This run uses the ASAP7 PDK with modified .lib files. The gates' delay, capacitance and power values were changed, so the results differ from those of the original ASAP7. The other PDK files (.lef, .gds, wire RC) are unchanged.

## src/rtl/usb_pkg.sv

```systemverilog
// Shared USB low-speed/full-speed definitions for the handshake receive and
// transmit blocks: PID codes, receiver states, result codes and SYNC constants.
package usb_pkg;

  localparam logic [3:0] PID_OUT   = 4'b0001;
  localparam logic [3:0] PID_IN    = 4'b1001;
  localparam logic [3:0] PID_SETUP = 4'b1101;
  localparam logic [3:0] PID_DATA0 = 4'b0011;
  localparam logic [3:0] PID_DATA1 = 4'b1011;
  localparam logic [3:0] PID_ACK   = 4'b0010;
  localparam logic [3:0] PID_NAK   = 4'b1010;
  localparam logic [3:0] PID_STALL = 4'b1110;
  localparam logic [3:0] PID_NYET  = 4'b0110;

  // SYNC as it appears on the wire, LSB first: seven 0s then a 1.
  localparam logic [7:0] SYNC_PATTERN = 8'b1000_0000;
  localparam int         SYNC_ZEROS   = 7;

  typedef enum logic [2:0] {
    ST_IDLE,
    ST_HUNT,
    ST_SYNC,
    ST_PID,
    ST_EOP
  } rxStateE;

  typedef enum logic [2:0] {
    RES_ACK,
    RES_NAK,
    RES_STALL,
    RES_NYET,
    RES_PIDERR,
    RES_TIMEOUT
  } resultE;

  function automatic resultE decodeHandshake(input logic [7:0] pidByte);
    resultE res;
    res = RES_PIDERR;
    if (pidByte[7:4] == ~pidByte[3:0]) begin
      case (pidByte[3:0])
        PID_ACK:   res = RES_ACK;
        PID_NAK:   res = RES_NAK;
        PID_STALL: res = RES_STALL;
        PID_NYET:  res = RES_NYET;
        default:   res = RES_PIDERR;
      endcase
    end
    return res;
  endfunction

endpackage

```

## src/rtl/handshake_rx.sv

```systemverilog
// Receives the handshake packet answering our data packet: hunts for SYNC,
// collects the PID byte, validates EOP and reports one registered result.
module handshake_rx
  import usb_pkg::*;
#(
  parameter int TIMEOUT_BITS   = 18,
  parameter int SYNC_MIN_ZEROS = 5
) (
  input  logic       useClk,
  input  logic       rstN,
  input  logic       checkData,
  input  logic       rxBit,
  input  logic       rxSe0,
  input  logic       expectHandshake,
  output logic       busy,
  output logic       resultValid,
  output logic [3:0] pid,
  output logic       gotAck,
  output logic       gotNak,
  output logic       gotStall,
  output logic       gotNyet,
  output logic       pidError,
  output logic       timeout
);

  localparam int              TO_W     = $clog2(TIMEOUT_BITS + 1);
  localparam logic [TO_W-1:0] TO_LIMIT = TO_W'(TIMEOUT_BITS);
  localparam logic [2:0]      ZERO_SAT = 3'(SYNC_ZEROS);

  rxStateE         stateReg, stateNext;
  logic [2:0]      zeroCntReg, zeroCntNext;
  logic [TO_W-1:0] toCntReg, toCntNext, toInc;
  logic [2:0]      bitCntReg, bitCntNext;
  logic [1:0]      eopCntReg, eopCntNext;
  logic [7:0]      shiftReg, shiftNext;
  logic [3:0]      pidReg, pidNext;
  logic            doneReg, doneNext;
  resultE          resNext;
  logic [5:0]      flagsReg, flagsNext;

  always_comb begin
    stateNext   = stateReg;
    zeroCntNext = zeroCntReg;
    toCntNext   = toCntReg;
    bitCntNext  = bitCntReg;
    eopCntNext  = eopCntReg;
    shiftNext   = shiftReg;
    pidNext     = pidReg;
    doneNext    = 1'b0;
    resNext     = RES_PIDERR;
    toInc       = toCntReg + 1'b1;

    case (stateReg)
      ST_IDLE: begin
        if (expectHandshake) begin
          stateNext = ST_HUNT;
          toCntNext = '0;
        end
      end
      ST_HUNT, ST_SYNC: begin
        if (checkData) begin
          toCntNext = toInc;
          if (stateReg == ST_HUNT) begin
            if (!rxBit && !rxSe0) begin
              stateNext   = ST_SYNC;
              zeroCntNext = 3'd1;
            end
          end else if (rxSe0) begin
            stateNext = ST_HUNT;
          end else if (!rxBit) begin
            if (zeroCntReg != ZERO_SAT) zeroCntNext = zeroCntReg + 3'd1;
          end else if (int'(zeroCntReg) >= SYNC_MIN_ZEROS) begin
            stateNext  = ST_PID;
            bitCntNext = '0;
          end else begin
            stateNext = ST_HUNT;
          end
          // A SYNC that completes on the last allowed strobe still wins.
          if (stateNext != ST_PID && toInc == TO_LIMIT) begin
            stateNext = ST_IDLE;
            doneNext  = 1'b1;
            resNext   = RES_TIMEOUT;
          end
        end
      end
      ST_PID: begin
        if (checkData) begin
          if (rxSe0) begin
            stateNext = ST_IDLE;
            doneNext  = 1'b1;
          end else begin
            shiftNext  = {rxBit, shiftReg[7:1]};
            bitCntNext = bitCntReg + 3'd1;
            if (bitCntReg == 3'd7) begin
              stateNext  = ST_EOP;
              eopCntNext = '0;
            end
          end
        end
      end
      ST_EOP: begin
        if (checkData) begin
          if (eopCntReg != 2'd2) begin
            if (rxSe0) eopCntNext = eopCntReg + 2'd1;
            else       doneNext   = 1'b1;
          end else begin
            doneNext = 1'b1;
            if (!rxSe0 && rxBit) resNext = decodeHandshake(shiftReg);
          end
          if (doneNext) begin
            stateNext = ST_IDLE;
            pidNext   = shiftReg[3:0];
          end
        end
      end
      default: stateNext = ST_IDLE;
    endcase
  end

  always_comb begin
    flagsNext = '0;
    if (doneNext) begin
      case (resNext)
        RES_ACK:     flagsNext = 6'b100000;
        RES_NAK:     flagsNext = 6'b010000;
        RES_STALL:   flagsNext = 6'b001000;
        RES_NYET:    flagsNext = 6'b000100;
        RES_TIMEOUT: flagsNext = 6'b000001;
        default:     flagsNext = 6'b000010;
      endcase
    end
  end

  always_ff @(posedge useClk or negedge rstN) begin
    if (!rstN) begin
      stateReg   <= ST_IDLE;
      zeroCntReg <= '0;
      toCntReg   <= '0;
      bitCntReg  <= '0;
      eopCntReg  <= '0;
      shiftReg   <= '0;
      pidReg     <= '0;
      doneReg    <= 1'b0;
      flagsReg   <= '0;
    end else begin
      stateReg   <= stateNext;
      zeroCntReg <= zeroCntNext;
      toCntReg   <= toCntNext;
      bitCntReg  <= bitCntNext;
      eopCntReg  <= eopCntNext;
      shiftReg   <= shiftNext;
      pidReg     <= pidNext;
      doneReg    <= doneNext;
      flagsReg   <= flagsNext;
    end
  end

  assign busy        = (stateReg != ST_IDLE);
  assign resultValid = doneReg;
  assign pid         = pidReg;
  assign {gotAck, gotNak, gotStall, gotNyet, pidError, timeout} = flagsReg;

endmodule

```

## config.mk

```make
export PLATFORM = asap7
export DESIGN_NAME = handshake_rx
export DESIGN_NICKNAME = d
export VERILOG_FILES = /design/src/rtl/usb_pkg.sv /design/src/rtl/handshake_rx.sv
export SDC_FILE = /design/constraint.sdc
export NUM_CORES = 1
export LEC_CHECK = 0
export ABC_CLOCK_PERIOD_IN_PS = 490
export BC_NLDM_LIB_FILES = /design/modified/asap7sc7p5t_AO_RVT_FF_nldm_211120.lib /design/modified/asap7sc7p5t_INVBUF_RVT_FF_nldm_220122.lib /design/modified/asap7sc7p5t_OA_RVT_FF_nldm_211120.lib /design/modified/asap7sc7p5t_SIMPLE_RVT_FF_nldm_211120.lib /design/modified/asap7sc7p5t_SEQ_RVT_FF_nldm_220123.lib
export BUFFER_PORTS_ARGS = -buffer_cell BUFx4_ASAP7_75t_R
export CORE_MARGIN = 1.2
export CORE_UTILIZATION = 45
export CORNER = BC
export CTS_CLUSTER_SIZE = 16
export DETAILED_ROUTE_END_ITERATION = 12
export MAX_ROUTING_LAYER = M5
export PLACE_DENSITY_LB_ADDON = 0.15
export SLEW_MARGIN = 20
export SYNTH_ARGS = -nofsm -noshare
export SYNTH_HDL_FRONTEND = slang
export SYNTH_SLANG_ARGS = --single-unit
```

## constraint.sdc

```tcl
# times in ps, capacitances in fF
create_clock -name useClk -period 490 [get_ports useClk]
set_input_delay 98 -clock useClk [delete_from_list [all_inputs] [get_ports useClk]]
set_output_delay 98 -clock useClk [all_outputs]
set_load 1 [all_outputs]
```

## asap7_excerpts/config.mk

```make
# Some lines of asap7/config.mk
# A value set with ?= is a default, which the design's own settings replace.
export DONT_USE_CELLS          = *x1p*_ASAP7* *xp*_ASAP7*
export DONT_USE_CELLS          += SDF* ICG*
export IO_PLACER_H             ?= M4
export IO_PLACER_V             ?= M5
export MIN_ROUTING_LAYER       ?= M2
export MIN_CLK_ROUTING_LAYER   ?= M4
export MAX_ROUTING_LAYER       ?= M7
```

## asap7_excerpts/tech.lef

```lef
# Some lines of asap7/lef/asap7_tech_1x_201209.lef
LAYER M1
  TYPE ROUTING ;
  DIRECTION VERTICAL ;
  PITCH 0.036 ;
  WIDTH 0.018 ;
END M1
LAYER M2
  TYPE ROUTING ;
  DIRECTION HORIZONTAL ;
  WIDTH 0.018 ;
  PITCH 0.045 0.036 ;
END M2
LAYER M3
  TYPE ROUTING ;
  DIRECTION VERTICAL ;
  PITCH 0.036 ;
  WIDTH 0.018 ;
END M3
LAYER M4
  TYPE ROUTING ;
  DIRECTION HORIZONTAL ;
  PITCH 0.048 ;
  WIDTH 0.024 ;
END M4
LAYER M5
  TYPE ROUTING ;
  DIRECTION VERTICAL ;
  PITCH 0.048 ;
  WIDTH 0.024 ;
END M5
LAYER M6
  TYPE ROUTING ;
  DIRECTION HORIZONTAL ;
  PITCH 0.064 ;
  WIDTH 0.032 ;
END M6
LAYER M7
  TYPE ROUTING ;
  DIRECTION VERTICAL ;
  PITCH 0.064 ;
  WIDTH 0.032 ;
  TYPE ROUTING ;
  DIRECTION VERTICAL ;
END M7
# Some lines of asap7/lef/asap7sc7p5t_28_R_1x_220121a.lef
SITE asap7sc7p5t
  CLASS CORE ;
  SIZE 0.054 BY 0.270 ;
END asap7sc7p5t
```

## asap7_excerpts/setRC.tcl

```tcl
# Some lines of asap7/setRC.tcl
# kohm/um and fF/um, for estimates until the routed wires are extracted.
set_layer_rc -layer M2 -resistance 4.62311E-02 -capacitance 1.84542E-01
set_layer_rc -layer M3 -resistance 3.63251E-02 -capacitance 1.53955E-01
set_layer_rc -layer M4 -resistance 2.03083E-02 -capacitance 1.89434E-01
set_layer_rc -layer M5 -resistance 1.93005E-02 -capacitance 1.71593E-01
set_layer_rc -layer M6 -resistance 1.18619E-02 -capacitance 1.76146E-01
set_layer_rc -layer M7 -resistance 1.25311E-02 -capacitance 1.47030E-01
set_wire_rc -signal -resistance 3.23151E-02 -capacitance 1.73323E-01
set_wire_rc -clock -resistance 5.13971E-02 -capacitance 1.44549E-01
```

## asap7_excerpts/modified/cells.lib

```liberty
/* Modified .lib (not the original ASAP7 values) */
/* An excerpt, not the whole library; the values are the modified ones that the flow read. It holds,
   for a selection of cell families, the type with the most instances after synthesis of run 1. Some
   cells of the worst setup path after layout of run 1 are included. Delay tables are given for some
   arcs of that path, cut to the rows and columns near its slews and loads. Further tables are
   examples, with their first few index points only. Units and nominal conditions, the same in each
   file, are given once. Everything else is left out. */
/* /design/modified/asap7sc7p5t_AO_RVT_FF_nldm_211120.lib (modified) */
library (asap7sc7p5t_AO_RVT_FF_nldm_211120) {
  delay_model : table_lookup;
  capacitive_load_unit (1,ff);
  leakage_power_unit : "1pW";
  time_unit : "1ps";
  voltage_unit : "1V";
  input_threshold_pct_fall : 50;
  input_threshold_pct_rise : 50;
  nom_voltage : 0.77;
  output_threshold_pct_fall : 50;
  output_threshold_pct_rise : 50;
  slew_lower_threshold_pct_fall : 10;
  slew_lower_threshold_pct_rise : 10;
  slew_upper_threshold_pct_fall : 90;
  slew_upper_threshold_pct_rise : 90;
  lu_table_template (delay_template_7x7_x1) {
    variable_1 : input_net_transition;
    variable_2 : total_output_net_capacitance;
  }
  cell (AOI21x1_ASAP7_75t_R) {
    area : 0.11664;
    leakage_power () {
      value : 33.125;
    }
    pin (Y) {
      direction : output;
      function : "(!A1 * !B) + (!A2 * !B)";
      max_capacitance : 23.04;
      timing () {
        related_pin : "A1";
        timing_sense : negative_unate;
        timing_type : combinational;
        cell_rise (delay_template_7x7_x1) {
          index_1 ("5, 10, 20");
          index_2 ("0.36, 0.72");
          values ( \
            "5.07292, 5.95371", \
            "5.8721, 6.85127", \
            "6.9655, 8.09298" \
          );
        }
      }
    }
    pin (A1) {
      direction : input;
      capacitance : 1.59933;
    }
    pin (A2) {
      direction : input;
      capacitance : 1.4058;
    }
    pin (B) {
      direction : input;
      capacitance : 1.60169;
    }
  }
}
/* /design/modified/asap7sc7p5t_INVBUF_RVT_FF_nldm_220122.lib (modified) */
library (asap7sc7p5t_INVBUF_RVT_FF_nldm_211120) {
  lu_table_template (delay_template_7x7_x1) {
    variable_1 : input_net_transition;
    variable_2 : total_output_net_capacitance;
  }
  cell (BUFx2_ASAP7_75t_R) {
    area : 0.0729;
    leakage_power () {
      value : 46.0987;
    }
    pin (Y) {
      direction : output;
      function : "A";
      max_capacitance : 92.16;
    }
    pin (A) {
      direction : input;
      capacitance : 0.663598;
    }
  }
  cell (BUFx4_ASAP7_75t_R) {
    area : 0.10206;
    pin (Y) {
      direction : output;
      function : "A";
      max_capacitance : 184.32;
      timing () {
        related_pin : "A";
        timing_sense : positive_unate;
        timing_type : combinational;
        cell_fall (delay_template_7x7_x1) {
          index_1 ("5, 10");
          index_2 ("2.88, 5.76");
          values ( \
            "20.2736, 23.0183", \
            "21.8846, 24.6796" \
          );
        }
      }
    }
    pin (A) {
      direction : input;
      capacitance : 0.669261;
    }
  }
  cell (INVx1_ASAP7_75t_R) {
    area : 0.04374;
    leakage_power () {
      value : 15.0035;
    }
    pin (Y) {
      direction : output;
      function : "!A";
      max_capacitance : 46.08;
      timing () {
        related_pin : "A";
        timing_sense : negative_unate;
        timing_type : combinational;
        cell_fall (delay_template_7x7_x1) {
          index_1 ("5, 10");
          index_2 ("0.72, 1.44, 2.88");
          values ( \
            "3.84872, 5.23061, 7.97807", \
            "4.84655, 6.5081, 9.32315" \
          );
        }
      }
    }
    pin (A) {
      direction : input;
      capacitance : 0.690553;
    }
  }
}
/* /design/modified/asap7sc7p5t_OA_RVT_FF_nldm_211120.lib (modified) */
library (asap7sc7p5t_OA_RVT_FF_nldm_211120) {
  lu_table_template (delay_template_7x7_x1) {
    variable_1 : input_net_transition;
    variable_2 : total_output_net_capacitance;
  }
  cell (OA21x2_ASAP7_75t_R) {
    area : 0.10206;
    leakage_power () {
      value : 67.484;
    }
    pin (Y) {
      direction : output;
      function : "(A1 * B) + (A2 * B)";
      max_capacitance : 92.16;
      timing () {
        related_pin : "A1";
        timing_sense : positive_unate;
        timing_type : combinational;
        cell_rise (delay_template_7x7_x1) {
          index_1 ("5, 10");
          index_2 ("1.44, 2.88, 5.76");
          values ( \
            "15.6223, 18.15, 22.4796", \
            "17.0821, 19.6103, 23.9366" \
          );
        }
      }
    }
    pin (A1) {
      direction : input;
      capacitance : 0.593623;
    }
    pin (A2) {
      direction : input;
      capacitance : 0.62255;
    }
    pin (B) {
      direction : input;
      capacitance : 0.610868;
    }
  }
}
/* /design/modified/asap7sc7p5t_SIMPLE_RVT_FF_nldm_211120.lib (modified) */
library (asap7sc7p5t_SIMPLE_RVT_FF_nldm_250407) {
  lu_table_template (delay_template_7x7) {
    variable_1 : input_net_transition;
    variable_2 : total_output_net_capacitance;
  }
  power_lut_template (power_template_7x7) {
    variable_1 : input_transition_time;
    variable_2 : total_output_net_capacitance;
  }
  cell (AND3x1_ASAP7_75t_R) {
    area : 0.08748;
    cell_leakage_power : 36.7549;
    leakage_power () {
      value : 36.7549;
    }
    pin (Y) {
      direction : output;
      function : "(A * B * C)";
      max_capacitance : 46.08;
      timing () {
        related_pin : "C";
        timing_sense : positive_unate;
        timing_type : combinational;
        cell_rise (delay_template_7x7) {
          index_1 ("80, 160");
          index_2 ("0.72, 1.44");
          values ( \
            "20.83, 23.2792", \
            "24.0461, 26.6687" \
          );
        }
      }
    }
    pin (A) {
      direction : input;
      capacitance : 0.581457;
    }
    pin (B) {
      direction : input;
      capacitance : 0.545078;
    }
    pin (C) {
      direction : input;
      capacitance : 0.574421;
    }
  }
  cell (MAJx2_ASAP7_75t_R) {
    area : 0.13122;
    cell_leakage_power : 79.4298;
    leakage_power () {
      value : 79.4298;
    }
    pin (Y) {
      direction : output;
      function : "(A * B) + (A * C) + (B * C)";
      max_capacitance : 92.16;
      timing () {
        related_pin : "A";
        timing_sense : positive_unate;
        timing_type : combinational;
        cell_rise (delay_template_7x7) {
          index_1 ("5, 10, 20");
          index_2 ("1.44, 2.88");
          values ( \
            "21.7695, 25.1376", \
            "23.6616, 27.0244", \
            "27.4043, 30.7571" \
          );
        }
      }
    }
    pin (A) {
      direction : input;
      capacitance : 0.838313;
    }
    pin (B) {
      direction : input;
      capacitance : 1.58839;
    }
    pin (C) {
      direction : input;
      capacitance : 1.36787;
    }
  }
  cell (NAND2x1_ASAP7_75t_R) {
    area : 0.08748;
    cell_leakage_power : 54.0369;
    leakage_power () {
      value : 54.0369;
    }
    pin (Y) {
      direction : output;
      function : "(!A) + (!B)";
      max_capacitance : 46.08;
      timing () {
        related_pin : "A";
        timing_sense : negative_unate;
        timing_type : combinational;
        cell_rise (delay_template_7x7) {
          index_1 ("5, 10");
          index_2 ("0.72, 1.44");
          values ( \
            "6.2815, 7.90333", \
            "7.60912, 9.24064" \
          );
        }
      }
      internal_power () {
        related_pin : "B";
        rise_power (power_template_7x7) {
          index_1 ("5, 10");
          index_2 ("0.72, 1.44");
          values ( \
            "0.209784, 0.229361", \
            "0.191335, 0.208321" \
          );
        }
      }
    }
    pin (A) {
      direction : input;
      capacitance : 1.19767;
    }
    pin (B) {
      direction : input;
      capacitance : 1.19941;
    }
  }
  cell (NOR2x1_ASAP7_75t_R) {
    area : 0.08748;
    cell_leakage_power : 31.1936;
    leakage_power () {
      value : 31.1936;
    }
    pin (Y) {
      direction : output;
      function : "(!A * !B)";
      max_capacitance : 46.08;
      timing () {
        related_pin : "A";
        timing_sense : negative_unate;
        timing_type : combinational;
        cell_rise (delay_template_7x7) {
          index_1 ("5, 10, 20");
          index_2 ("0.72, 1.44, 2.88");
          values ( \
            "9.95342, 12.7246, 18.1447", \
            "11.7413, 14.6009, 20.0481", \
            "14.0446, 17.4541, 23.5068" \
          );
        }
      }
      internal_power () {
        related_pin : "B";
        rise_power (power_template_7x7) {
          index_1 ("5, 10, 20");
          index_2 ("0.72, 1.44, 2.88");
          values ( \
            "0.489533, 0.500846, 0.509945", \
            "0.476955, 0.486336, 0.4987", \
            "0.474732, 0.479492, 0.487377" \
          );
        }
      }
    }
    pin (A) {
      direction : input;
      capacitance : 1.43806;
    }
    pin (B) {
      direction : input;
      capacitance : 1.45753;
    }
  }
  cell (OR3x1_ASAP7_75t_R) {
    area : 0.08748;
    cell_leakage_power : 33.4911;
    leakage_power () {
      value : 33.4911;
    }
    pin (Y) {
      direction : output;
      function : "(A) + (B) + (C)";
      max_capacitance : 46.08;
      timing () {
        related_pin : "A";
        timing_sense : positive_unate;
        timing_type : combinational;
        cell_rise (delay_template_7x7) {
          index_1 ("5, 10, 20");
          index_2 ("0.72, 1.44");
          values ( \
            "12.4819, 15.0826", \
            "14.2403, 16.8443", \
            "16.642, 19.2835" \
          );
        }
      }
    }
    pin (A) {
      direction : input;
      capacitance : 0.653695;
    }
    pin (B) {
      direction : input;
      capacitance : 0.613187;
    }
    pin (C) {
      direction : input;
      capacitance : 0.646268;
    }
  }
  cell (TIEHIx1_ASAP7_75t_R) {
    area : 0.04374;
    cell_leakage_power : 0.363235;
    leakage_power () {
      value : 0.363235;
    }
    pin (H) {
      direction : output;
      function : "1";
    }
  }
  cell (XOR2x2_ASAP7_75t_R) {
    area : 0.16038;
    cell_leakage_power : 104.095;
    leakage_power () {
      value : 104.095;
    }
    pin (Y) {
      direction : output;
      function : "(A * !B) + (!A * B)";
      max_capacitance : 92.16;
      timing () {
        related_pin : "A";
        timing_sense : non_unate;
        timing_type : combinational;
        cell_rise (delay_template_7x7) {
          index_1 ("5, 10, 20");
          index_2 ("1.44, 2.88");
          values ( \
            "28.6345, 31.8392", \
            "30.4534, 33.6632", \
            "33.6167, 36.8292" \
          );
        }
      }
    }
    pin (A) {
      direction : input;
      capacitance : 0.985868;
    }
    pin (B) {
      direction : input;
      capacitance : 1.07092;
    }
  }
}
/* /design/modified/asap7sc7p5t_SEQ_RVT_FF_nldm_220123.lib (modified) */
library (asap7sc7p5t_SEQ_RVT_FF_nldm_220123) {
  lu_table_template (delay_template_7x7) {
    variable_1 : input_net_transition;
    variable_2 : total_output_net_capacitance;
  }
  power_lut_template (passive_power_template_7x1) {
    variable_1 : input_transition_time;
  }
  cell (DFFASRHQNx1_ASAP7_75t_R) {
    area : 0.37908;
    leakage_power () {
      value : 118.216;
    }
    pin (QN) {
      direction : output;
      function : "IQN";
      max_capacitance : 46.08;
      timing () {
        related_pin : "CLK";
        timing_sense : non_unate;
        timing_type : rising_edge;
        cell_rise (delay_template_7x7) {
          index_1 ("20, 40, 80");
          index_2 ("11.52, 23.04, 46.08");
          values ( \
            "80.5496, 112.804, 176.567", \
            "84.6665, 116.941, 180.601", \
            "90.0735, 122.279, 186.116" \
          );
        }
      }
    }
    pin (CLK) {
      direction : input;
      capacitance : 0.503152;
      internal_power () {
        when : "(!D * !RESETN * !SETN * !QN)";
        rise_power (passive_power_template_7x1) {
          index_1 ("5, 10");
          values ( \
            "0.2007, 0.197796" \
          );
        }
      }
    }
    pin (D) {
      direction : input;
      capacitance : 0.623429;
    }
    pin (RESETN) {
      direction : input;
      capacitance : 0.802909;
    }
    pin (SETN) {
      direction : input;
      capacitance : 1.16446;
    }
    ff (IQN,IQNN) {
      clear : "!SETN";
      clocked_on : "CLK";
      next_state : "!D";
      preset : "!RESETN";
    }
  }
}
```

The following results are with the modified .lib, not the original.
==> After elaboration in Yosys (flattened, before gate mapping) <==
Index checks and enable logic that the tools add are counted.
{ "totals": {"regBits": 35, "inputBits": 6, "wordCells": 130} }
{ "op_classes": {"addsub": 4, "n_lt_le_gt_ge": 1, "n_eq_ne": 35, "n_mux": 59, "bitwise": 2, "n_reduce_logical": 20} }
{ "ops": {"columns": ["cell", "n"], "rows": [
  ["two-way mux 3 bit", 30],
  ["case mux 6 bit (5 select lines)", 1],
  ["!= test 2 bit, second input constant", 14],
  ["case mux 3 bit (4 select lines)", 2],
  ["two-way mux 2 bit", 7],
  ["equality test 3 x 2 -> 1 bit, second input constant", 4],
  ["case mux 3 bit (2 select lines)", 2],
  ["AND reduction 6 bit", 2],
  ["two-way mux 1 bit", 11],
  ["two-way mux 5 bit", 2],
  ["case mux 5 bit (2 select lines)", 1],
  ["equality test 3 bit, second input constant", 3],
  ["AND reduction 3 bit", 3],
  ["equality test 4 bit, second input constant", 2],
  ["AND reduction 8 bit", 1],
  ["nonzero test 2 bit", 4],
  ["AND reduction 7 bit", 1],
  ["adder 3 x 1 -> 3 bit, second input constant", 2],
  ["equality test 3 x 1 -> 1 bit, second input constant", 2],
  ["logical NOT 3 bit", 2],
  ["two-way mux 6 bit", 1],
  ["!= test 2 x 1 -> 1 bit, second input constant", 3],
  ["!= test 3 bit, second input constant", 2],
  ["adder 5 x 1 -> 5 bit, second input constant", 1],
  ["15 further kinds", 18]
]} }

==> Depth between registers and ports, before layout <==
Gate-level depths: netlist of run 1.
{ "depth": {"ltp_word": 15, "mapped_depth": 8, "ltp_nobuf": 6} }

==> Worst setup path after synthesis of run 1 <==
Ideal clock, no wire load.
{ "synth_timing": {"path_type": "input port to flip-flop", "from": "in rxSe0", "to": "reg bitCntReg[1]", "t_arrival_ps": 261.2, "path_slack_ps": 212.7, "stages": 7, "path_buffers": 1, "path_cell_list": "BUFx4f > INVx2 > AND4x2 > NOR2x1 > OR5x1 > OR4x1 > OAI21x1"} }
{ "synth_via": {"elab_chain_len": 2, "word_cells_on_any_way": 3, "cone_classes": "eq/ne (2); reduce/logical (1)"} }
{ "synth_lines": {"columns": ["element", "line", "source"], "rows": [
  ["start, declared", "handshake_rx.sv:13", "input logic rxSe0,"],
  ["!= test 2 bit (no source line)", null, null],
  ["AND reduction 8 bit (no source line) (*)", null, null],
  ["end signal, assigned", "handshake_rx.sv:149", "bitCntReg <= bitCntNext;"],
  ["end, declared", "handshake_rx.sv:33", "logic [2:0] bitCntReg, bitCntNext;"]
]} }
Every way passes the cells marked *; elsewhere a longest branch is shown, timed or not.
A chain may end at the register's enable or synchronous reset.

==> Final worst setup path of run 1 <==
{ "layout_timing": {"from": "reg stateReg[2]", "to": "out busy"} }
{ "layout_via": {"elab_chain_len": 1} }
{ "layout_lines": {"columns": ["element", "line", "source"], "rows": [
  ["start, declared", "handshake_rx.sv:30", "rxStateE stateReg, stateNext;"],
  ["start signal, assigned", "handshake_rx.sv:146", "stateReg <= stateNext;"],
  ["nonzero test 3 bit", "handshake_rx.sv:158", "assign busy = (stateReg != ST_IDLE);"],
  ["end, declared", "handshake_rx.sv:15", "output logic busy,"]
]} }
No other way between the ends.

==> Use of the excerpt's cells after synthesis of run 1 <==
{ "synth_cells_by_type": {"columns": ["lib_cell", "n", "total_area_um2"], "rows": [
  ["DFFASRHQNx1", 35, 13.268],
  ["INVx1", 29, 1.268],
  ["NAND2x1", 17, 1.487],
  ["NOR2x1", 16, 1.400],
  ["OA21x2", 12, 1.225],
  ["AND3x1", 12, 1.050],
  ["OR3x1", 12, 1.050],
  ["AOI21x1", 11, 1.283],
  ["BUFx2", 5, 0.364],
  ["XOR2x2", 3, 0.481],
  ["MAJx2", 1, 0.131],
  ["TIEHIx1", 1, 0.044],
  ["other types (21)", 59, 6.299],
  ["total", 213, 29.350]
]} }

==> Cell delays on the worst setup path of the routed design of run 1 <==
Extracted parasitics: loads include the wires, and delays are computed at the effective capacitance, not at the whole load.
{ "layout_launch": {"path_type": "flip-flop to output port", "launch_clk_at_ps": 42.4} }
{ "layout_arcs": {"columns": ["lib_cell", "arc", "edge_in_out", "wire_delay_in_ps", "input_transition_ps", "load_fF", "arc_delay_ps", "out_arrival_ps"], "rows": [
  ["DFFASRHQNx1", "CLK to QN", "rise to rise", 0.0, 27.9, 14.90, 90.7, 133.2],
  ["AND3x1", "C to Y", "rise to rise", 0.7, 104.4, 0.80, 22.1, 155.9],
  ["INVx1", "A to Y", "rise to fall", 0.1, 9.7, 0.97, 5.3, 161.3],
  ["BUFx4", "A to Y", "fall to fall", 0.1, 6.2, 1.23, 19.1, 180.5]
]} }
{ "layout_capture": {"t_arrival_ps": 180.6, "required_time_ps": 392.0, "path_slack_ps": 211.4} }

The following results are with the modified .lib, not the original.
==> impl_metrics.tcl, run 1 <==
set metrics [dict create \
    status "finished clean" \
    finalNonFillerCells 320 \
    core_um2 62.58 \
    power_frac_seq_pct 35.1 \
    gp_congestion 0.5499 \
    grt_overflow_total 0 \
    postCtsHoldBufs 0 \
    area_growth_syn_to_layout_pct 15.55 \
    postCtsResizedCells 0 \
    seqCellArea_um2 13.27 \
    synth_area_leader_cell "DFFASRHQNx1" \
    stdcell_area_um2 33.91 \
    clock_latency_ps 43 \
    finish.utilization_pct 54.19 \
    dpl-instance-area_um2 33.32 \
    synth_cell_types 33 \
    critPathRequiredTime_ps 392 \
    clkSinkCount 35 \
    syn-instance-count 213 \
    cts.root.buffer_cell "BUFx2" \
    tns_ps 0 \
    synth_warnings 1 \
    fp-row-count 29 \
    finalHoldViolCount 0 \
    start_util_pct 46.90 \
    p_int_mw 0.2036 \
    final_nets 267 \
    post-synth-top-count-cell "DFFASRHQNx1" \
    comb_power_share_pct 51.8 \
    async_reset_ff_share_pct 100.0 \
    routed_wl_um 471 \
    grt.total_usage_pct 7.235 \
    syn_avg_cell_area_um2 0.1378 \
    crit_path_start_kind "flip-flop" \
    die_area_um2 109.7 \
    diodes 0 \
    drc 0 \
    die_h_um 10.48 \
    cts_setup_buffers 0 \
    power_frac_clock_pct 13.1 \
    switchingPower_mw 0.2168 \
    slew_violations 0 \
    hp-class "flip-flop to flip-flop" \
    critical_path_class "flip-flop to output pin" \
    pin_count 18 \
    timing.final.crit_share_pct 56.87 \
    setup_violations 0 \
    fin_worst_skew_ps 4.429 \
    fillers 369 \
    routed_via_density 6.003 \
    cts_buffers 5 \
    crit_arrival_ps 181 \
    final_antenna_net_count 0 \
    synth-seq-cells 35 \
    synth-main-ff-cell "DFFASRHQNx1" \
    die_x_um 10.48 \
    fin_hold_ws_ps 41.15 \
    dp.cells 312 \
    htreeDepth 2 \
    synthTopCellsByArea "DFFASRHQNx1 45%, NAND2x1 5.1%, NOR2x1 4.8%" \
    grt_max_degree 36 \
    dr.pass1.iters 2 \
    wl_per_cell_um 1.472 \
    clk_pin_slew_ps 28 \
    clk_path_buf_depth 2 \
    p_per_area_nw_per_um2 12400 \
    fin_crit_ps 278.6 \
    ys_seq_area_share_pct 45.21 \
    p_sw_share_pct 51.57 \
    cap_violations 0 \
    p_leak_nw 9.432 \
    hpwlAfterDp_um 351.6 \
    vias 1921 \
    multi_input_area_um2 13.57 \
    cp-end-kind "output pin" \
    fmax_mhz 3589 \
    rsz0062_at_grt "false" \
    tightest_slew_ps 104.6 \
    grt_pass1_vias 1747 \
    yosysTopAreaCellShare_pct 45.21 \
    relSlewSlack_pct 67.31 \
    grt_pass1_wl_um 802 \
    synth_commonest_cells "35 x DFFASRHQNx1, 29 x INVx1, 17 x NAND2x1" \
    syn-cell-area_um2 29.35 \
    drive_gt1_share_pct 24.05 \
    ir_drop_v 0.002137 \
    cts_tree "done" \
    io_buffer_count 17 \
    path_max_fanout 15 \
    first_iter_violations 58 \
]
==> area by class of cell <==
| cell class | count | share of cell area (%) |
|---|---|---|
| tap | 58 | 4.987 |
| multi-input combinational | 134 | 40.03 |
| timing repair buffer | 17 | 5.116 |
| inverter | 33 | 4.471 |
| sequential | 35 | 39.12 |
| tie | 35 | 4.514 |
| clock inverter | 3 | 0.6879 |
| clock buffer | 5 | 1.075 |
==> power by group through the flow <==
stage	sequential (mW)	combinational, mW	clock, mW
finish	0.148	0.218	0.0551
global route	0.151	0.230	0.0589
CTS	0.148	0.218	0.0563
detailed placement	0.149	0.218	0
global placement	0.150	0.217	0
floorplan	0.128	0.215	0
==> critical path, stage by stage, from the launching register on <==
cell and delay, ps:
DFFASRHQNx1 91, AND3x1 22, INVx1 5, BUFx4 19
==> logic make-up (layout without fill, tap and decap cells) <==
kind of cell             count (synthesis)  after routing  synth area share (%)
AND/OR/NAND/NOR                         86             86                 27.22
XOR/XNOR                                 5              5                 2.732
flip-flops                              35             35                 45.21
buffers and inverters                   43             58                 8.395
adder cells (fa/ha/maj)                  1              1                0.4471
other                                    1             35                0.1490
AO/OA/AOI/OAI                           42             42                 15.85
==> per-layer routing <==
metal  GRT usage (%)  up-vias  wire length [um]
M5             1.478        0                 7
M3             10.66       70               226
M2             13.36     1075               212
M7                 -        -                 0
M6                 -        0                 0
M1                 -      766                 -
M4             1.644       10                24
==> through the flow <==
stage,setup WS (ps),power (mW)
3_5_place_dp,197.9,0.3672
6_report,211.4,0.4204
4_1_cts,210.7,0.4225
3_3_place_gp,199.4,0.3668
5_1_grt,205.0,0.4405
2_1_floorplan,212.7,0.3426
==> state kept, by name, indices dropped and copies added, names as in the netlist <==
signal	cells
bitCntReg	3
pid	4
zeroCntReg	3
shiftReg	8
eopCntReg	2
resultValid	1
stateReg	3
flagsReg	6
toCntReg	5
==> layout by cell type (no fill, tap or decap), types with 10 or more instances in the layout <==
cell / instances
DFFASRHQNx1: 35
TIEHIx1: 35
INVx1: 29
NAND2x1: 17
BUFx4: 17
NOR2x1: 16
AND3x1: 12
OR3x1: 12
OA21x2: 12
AOI21x1: 11
AND2x2: 10
AO21x1: 10
==> worst paths after layout <==
path / endpoint / slack [ps] / start / cells after the start
worst max-delay path: busy / 211 / stateReg[2] / 3
worst min-delay path: pid[0] / 41 / pid[0] / 1
worst max register to register: bitCntReg[2] / 229 / stateReg[2] / 5
worst min register to register: pid[0] / 41 / pid[0] / 1
max in group asynchronous: toCntReg[1] / 404 / rstN / 1
min in group asynchronous: toCntReg[2] / 63 / rstN / 1
(Power assumes the default switching activity.)
==> run 2, diff against run 1 <==
- ABC_CLOCK_PERIOD_IN_PS: 490 -> 280
- clock period: 490 -> 280 ps (I/O delays scaled with it)
The following results are with the modified .lib, not the original.
==> run 2 against run 1 <==
Compared with the run above:
- hold slack lost 19 ps
- sequential share of layout area shrank 0.51 points
- combinational power grew 86%
- setup slack lost 180 ps
- clock skew shrank 0.37 ps
- clock power grew 110%
- critical path type is now flip-flop to flip-flop
- highest routed layer unchanged
==> impl_metrics.tcl, run 2 (synthesis results as in run 1) <==
set metrics [dict create \
    status "finished clean" \
    cts_buffers 5 \
    timing.final.crit_share_pct 87.99 \
    tightest_slew_ps 76.90 \
    cts_tree "done" \
    cap_violations 0 \
    pin_count 18 \
    postCtsResizedCells 0 \
    fp-row-count 29 \
    largest_register "shiftReg" \
    clk_pin_slew_ps 26 \
    r2r_slack_ps 34 \
    grt.total_usage_pct 7.140 \
    io_buffer_count 17 \
    critPathRequiredTime_ps 307 \
    dr.pass1.iters 3 \
    fmax_mhz 4059 \
    clk_path_buf_depth 2 \
    final_antenna_net_count 0 \
    path_max_fanout 11 \
    rr_startpoint "stateReg[1]" \
    drive_gt1_share_pct 24.91 \
    crit_path_start_kind "flip-flop" \
    fin_crit_ps 246.4 \
    diodes 0 \
    final_nets 270 \
    grt_pass1_wl_um 783 \
    finalHoldViolCount 0 \
    final_cell_mix "35 x DFFASRHQNx1, 35 x TIEHIx1, 29 x INVx1" \
    die_h_um 10.48 \
    first_iter_violations 68 \
    rsz0062_at_grt "false" \
    grt_max_degree 36 \
    core_um2 62.58 \
    multi_input_area_um2 13.57 \
    reg2regPathDepth 6 \
    setup_violations 0 \
    finalNonFillerCells 323 \
    grt_overflow_total 0 \
    htreeDepth 2 \
    fillers 368 \
    relSlewSlack_pct 75.97 \
    hpwlAfterDp_um 359.7 \
    wl_per_cell_um 1.464 \
    area_growth_syn_to_layout_pct 17.09 \
    cts.root.buffer_cell "BUFx2" \
    slew_violations 0 \
    gp_congestion 0.5325 \
    routed_wl_um 473 \
    grt_pass1_vias 1741 \
    fin_worst_skew_ps 4.058 \
    die_area_um2 109.7 \
    p_leak_nw 9.657 \
    ir_drop_v 0.004466 \
    hp-class "input pin to async pin" \
    clkSinkCount 35 \
    clock_latency_ps 42 \
    largest_reg_flops 8 \
    vias 1897 \
    dp.cells 315 \
    p_per_area_nw_per_um2 22120 \
    drc 0 \
    die_x_um 10.48 \
    reg_top3 "shiftReg x8, flagsReg x6, toCntReg x5" \
    seqCellArea_um2 13.27 \
    finalPower_mw 0.7602 \
    critical_path_class "flip-flop to flip-flop" \
    cts_setup_buffers 0 \
    cp-end-kind "flip-flop" \
    crit_arrival_ps 273 \
    r2r-end "toCntReg[4]" \
    postCtsHoldBufs 0 \
    tns_ps 0 \
    start_util_pct 46.90 \
    routed_via_density 5.873 \
]
[run 2: cell types whose count changed in the layout (fill, tap and decap cells not counted)]
| cell | before | now |
|---|---|---|
| BUFx3 | 0 | 3 |
| INVx4 | 1 | 0 |
| INVx3 | 3 | 1 |
| BUFx2 | 5 | 6 |
| BUFx8 | 0 | 2 |
[run 2: per-layer routing]
layer / up-vias / global-route usage, % / routed length [um]
M4: 10 / 1.644 / 33
M1: 772 / - / -
M3: 67 / 9.980 / 216
M2: 1048 / 13.90 / 216
M5: 0 / 1.364 / 7
M7: - / - / 0
M6: 0 / - / 0
[run 2: report_power, final]
group / internal [mW] / switching [mW]
combinational: 0.179 / 0.227
clock: 0.0515 / 0.0617
sequential: 0.155 / 0.0855
[run 2: worst max path at each step]
| stage | startpoint | endpoint | slack (ps) | cells after the start |
|---|---|---|---|---|
| floorplan | rxSe0 | bitCntReg[1] | 45 | 7 |
| finish | stateReg[1] | toCntReg[4] | 34 | 6 |
| detailed placement | rxSe0 | bitCntReg[1] | 29 | 7 |
| global placement | rxSe0 | bitCntReg[1] | 30 | 7 |
| global route | stateReg[1] | bitCntReg[2] | 29 | 4 |
| CTS | stateReg[1] | toCntReg[4] | 35 | 6 |
[run 2: worst max-delay path, stage by stage (launching register included)]
cell,delay [ps]
DFFASRHQNx1,77
INVx1,30
OR3x1,36
OAI21x1,9
AND5x1,33
XNOR2x2,34
NOR2x1,11
[run 2: through the flow]
| stage | util (%) | hold slack [ps] | area (um^2) | setup WS, ps |
|---|---|---|---|---|
| CTS | 54.92 | 24.46 | 34.37 | 35.11 |
| finish | 54.92 | 22.29 | 34.37 | 33.63 |
| global placement | 53.66 | 40.97 | 33.58 | 30.48 |
| detailed placement | 53.66 | 41.49 | 33.58 | 29.02 |
| global route | 54.92 | 22.84 | 34.37 | 29.44 |
| floorplan | - | 38.25 | 30.84 | 44.67 |
[run 2: area by class of cell]
class	count	share of cell area (%)
tie cells	35	4.455
well taps	58	4.922
inverters	33	4.412
flip-flops and latches	35	38.61
clock buffers	8	2.291
repair buffers	20	5.812
multi-input cells	134	39.50
==> run 3, diff against run 2 <==
- ABC_CLOCK_PERIOD_IN_PS: 280 -> 310
- SLEW_MARGIN: 20 -> default
- clock period: 280 -> 310 ps (I/O delays scaled with it)
The following results are with the modified .lib, not the original.
==> run 3 against run 2 <==
Compared with the run above:
- global-route usage grew 0.23 points
- clock skew grew 1.2 ps
- largest cell class unchanged
- critical path depth shrank 2
- final cell count shrank 0.62%
- total power shrank 12%
- critical endpoint is now bitCntReg[2]
- setup slack gained 21 ps
- sequential power shrank 5%
- first-iteration DRC count grew 8.8%
==> impl_metrics.tcl, run 3 (synthesis results as in run 1) <==
set metrics [dict create \
    cp-end-kind "flip-flop" \
    grt_overflow_total 0 \
    routed_wl_um 483 \
    tightest_slew_ps 89.03 \
    cts_setup_buffers 0 \
    final_nets 268 \
    wl_per_cell_um 1.505 \
    tns_ps 0 \
    die_x_um 10.48 \
    fillers 366 \
    p_leak_nw 9.478 \
    grt.total_usage_pct 7.365 \
    cts_buffers 5 \
    cap_violations 0 \
    clk_pin_slew_ps 31 \
    grt_pass1_vias 1758 \
    diodes 0 \
    stdcell_area_um2 34.00 \
    fin_worst_skew_ps 5.289 \
    dpl-instance-area_um2 33.40 \
    slew_violations 0 \
    p_per_area_nw_per_um2 19640 \
    gp_congestion 0.5391 \
    critical_path_class "flip-flop to flip-flop" \
    die_h_um 10.48 \
    die_area_um2 109.7 \
    fin_hold_ws_ps 27.13 \
    reg_top3 "shiftReg x8, flagsReg x6, toCntReg x5" \
    largest_register "shiftReg" \
    relSlewSlack_pct 72.18 \
    fp-row-count 29 \
    cts.root.buffer_cell "BUFx2" \
    rsz0062_at_grt "false" \
    clkSinkCount 35 \
    path_max_fanout 12 \
    crit_path_start_kind "flip-flop" \
    fmax_mhz 3913 \
    largest_reg_flops 8 \
    hpwlAfterDp_um 365.3 \
    clk_path_buf_depth 2 \
    critPathRequiredTime_ps 339 \
    routed_via_density 6.128 \
    vias 1967 \
    drc 0 \
    cts_tree "done" \
    area_growth_syn_to_layout_pct 15.85 \
    crit_arrival_ps 285 \
    io_buffer_count 17 \
    postCtsResizedCells 0 \
    setup_violations 0 \
    hp-class "input pin to async pin" \
    ir_drop_v 0.003849 \
    fin_crit_ps 255.6 \
    finalHoldViolCount 0 \
    clock_latency_ps 45 \
    core_um2 62.58 \
    final_cell_mix "35 x DFFASRHQNx1, 35 x TIEHIx1, 29 x INVx1" \
    postCtsHoldBufs 0 \
    start_util_pct 46.90 \
    finalPower_mw 0.6677 \
    timing.final.crit_share_pct 82.45 \
    htreeDepth 2 \
    drive_gt1_share_pct 24.33 \
    grt_max_degree 36 \
    finish.utilization_pct 54.33 \
    dr.pass1.iters 2 \
    grt_pass1_wl_um 811 \
    first_iter_violations 74 \
    final_antenna_net_count 0 \
    status "finished clean" \
    pin_count 18 \
]
run 3: where the power goes:
| part | switching [mW] | internal [mW] | total, mW |
|---|---|---|---|
| clock | 0.0636 | 0.0245 | 0.0881 |
| sequential | 0.0875 | 0.140 | 0.228 |
| combinational | 0.193 | 0.158 | 0.352 |
run 3: path summary, 6_finish.rpt:
kind	from	endpoint	slack, ps	depth (start not counted)
max	stateReg[0]	bitCntReg[2]	54	4
min	rstN	flagsReg[5]	27	1
max reg2reg	stateReg[0]	bitCntReg[2]	54	4
min reg2reg	zeroCntReg[2]	zeroCntReg[2]	41	1
max in group asynchronous	rstN	bitCntReg[2]	263	1
min in group useClk	rxBit	shiftReg[7]	38	2
run 3: routing by layer:
metal,vias up,global-route usage [%],routed length (um),share of wire [%]
M7,-,-,0,0
M6,0,-,0,0
M5,0,1.592,8,1.7
M4,11,1.681,29,6.0
M3,81,10.85,233,48
M2,1107,13.49,211,44
M1,768,-,-,-
run 3: critical path, cell delays in order, from the launching register on:
cell	delay, ps
DFFASRHQNx1	83
OR3x2	59
OR3x1	57
OAI21x1	17
OA31x2	22
run 3: cell type report:
cell class / instances / area [um^2] / area share [%]
Tap cell: 58 / 1.691 / 4.974
Timing Repair Buffer: 18 / 1.823 / 5.360
Clock inverter: 3 / 0.2333 / 0.6861
Tie cell: 35 / 1.531 / 4.503
Inverter: 33 / 1.516 / 4.460
Multi-Input combinational cell: 134 / 13.57 / 39.92
Clock buffer: 5 / 0.3645 / 1.072
Sequential cell: 35 / 13.27 / 39.02
run 3: metrics by stage:
stage / worst slack (ps) / instances
final: 54.41 / 321
after global routing: 46.71 / 321
after CTS: 54.66 / 321
after detailed placement: 51.61 / 313
after global placement: 53.50 / 313
after floorplan: 68.67 / 247
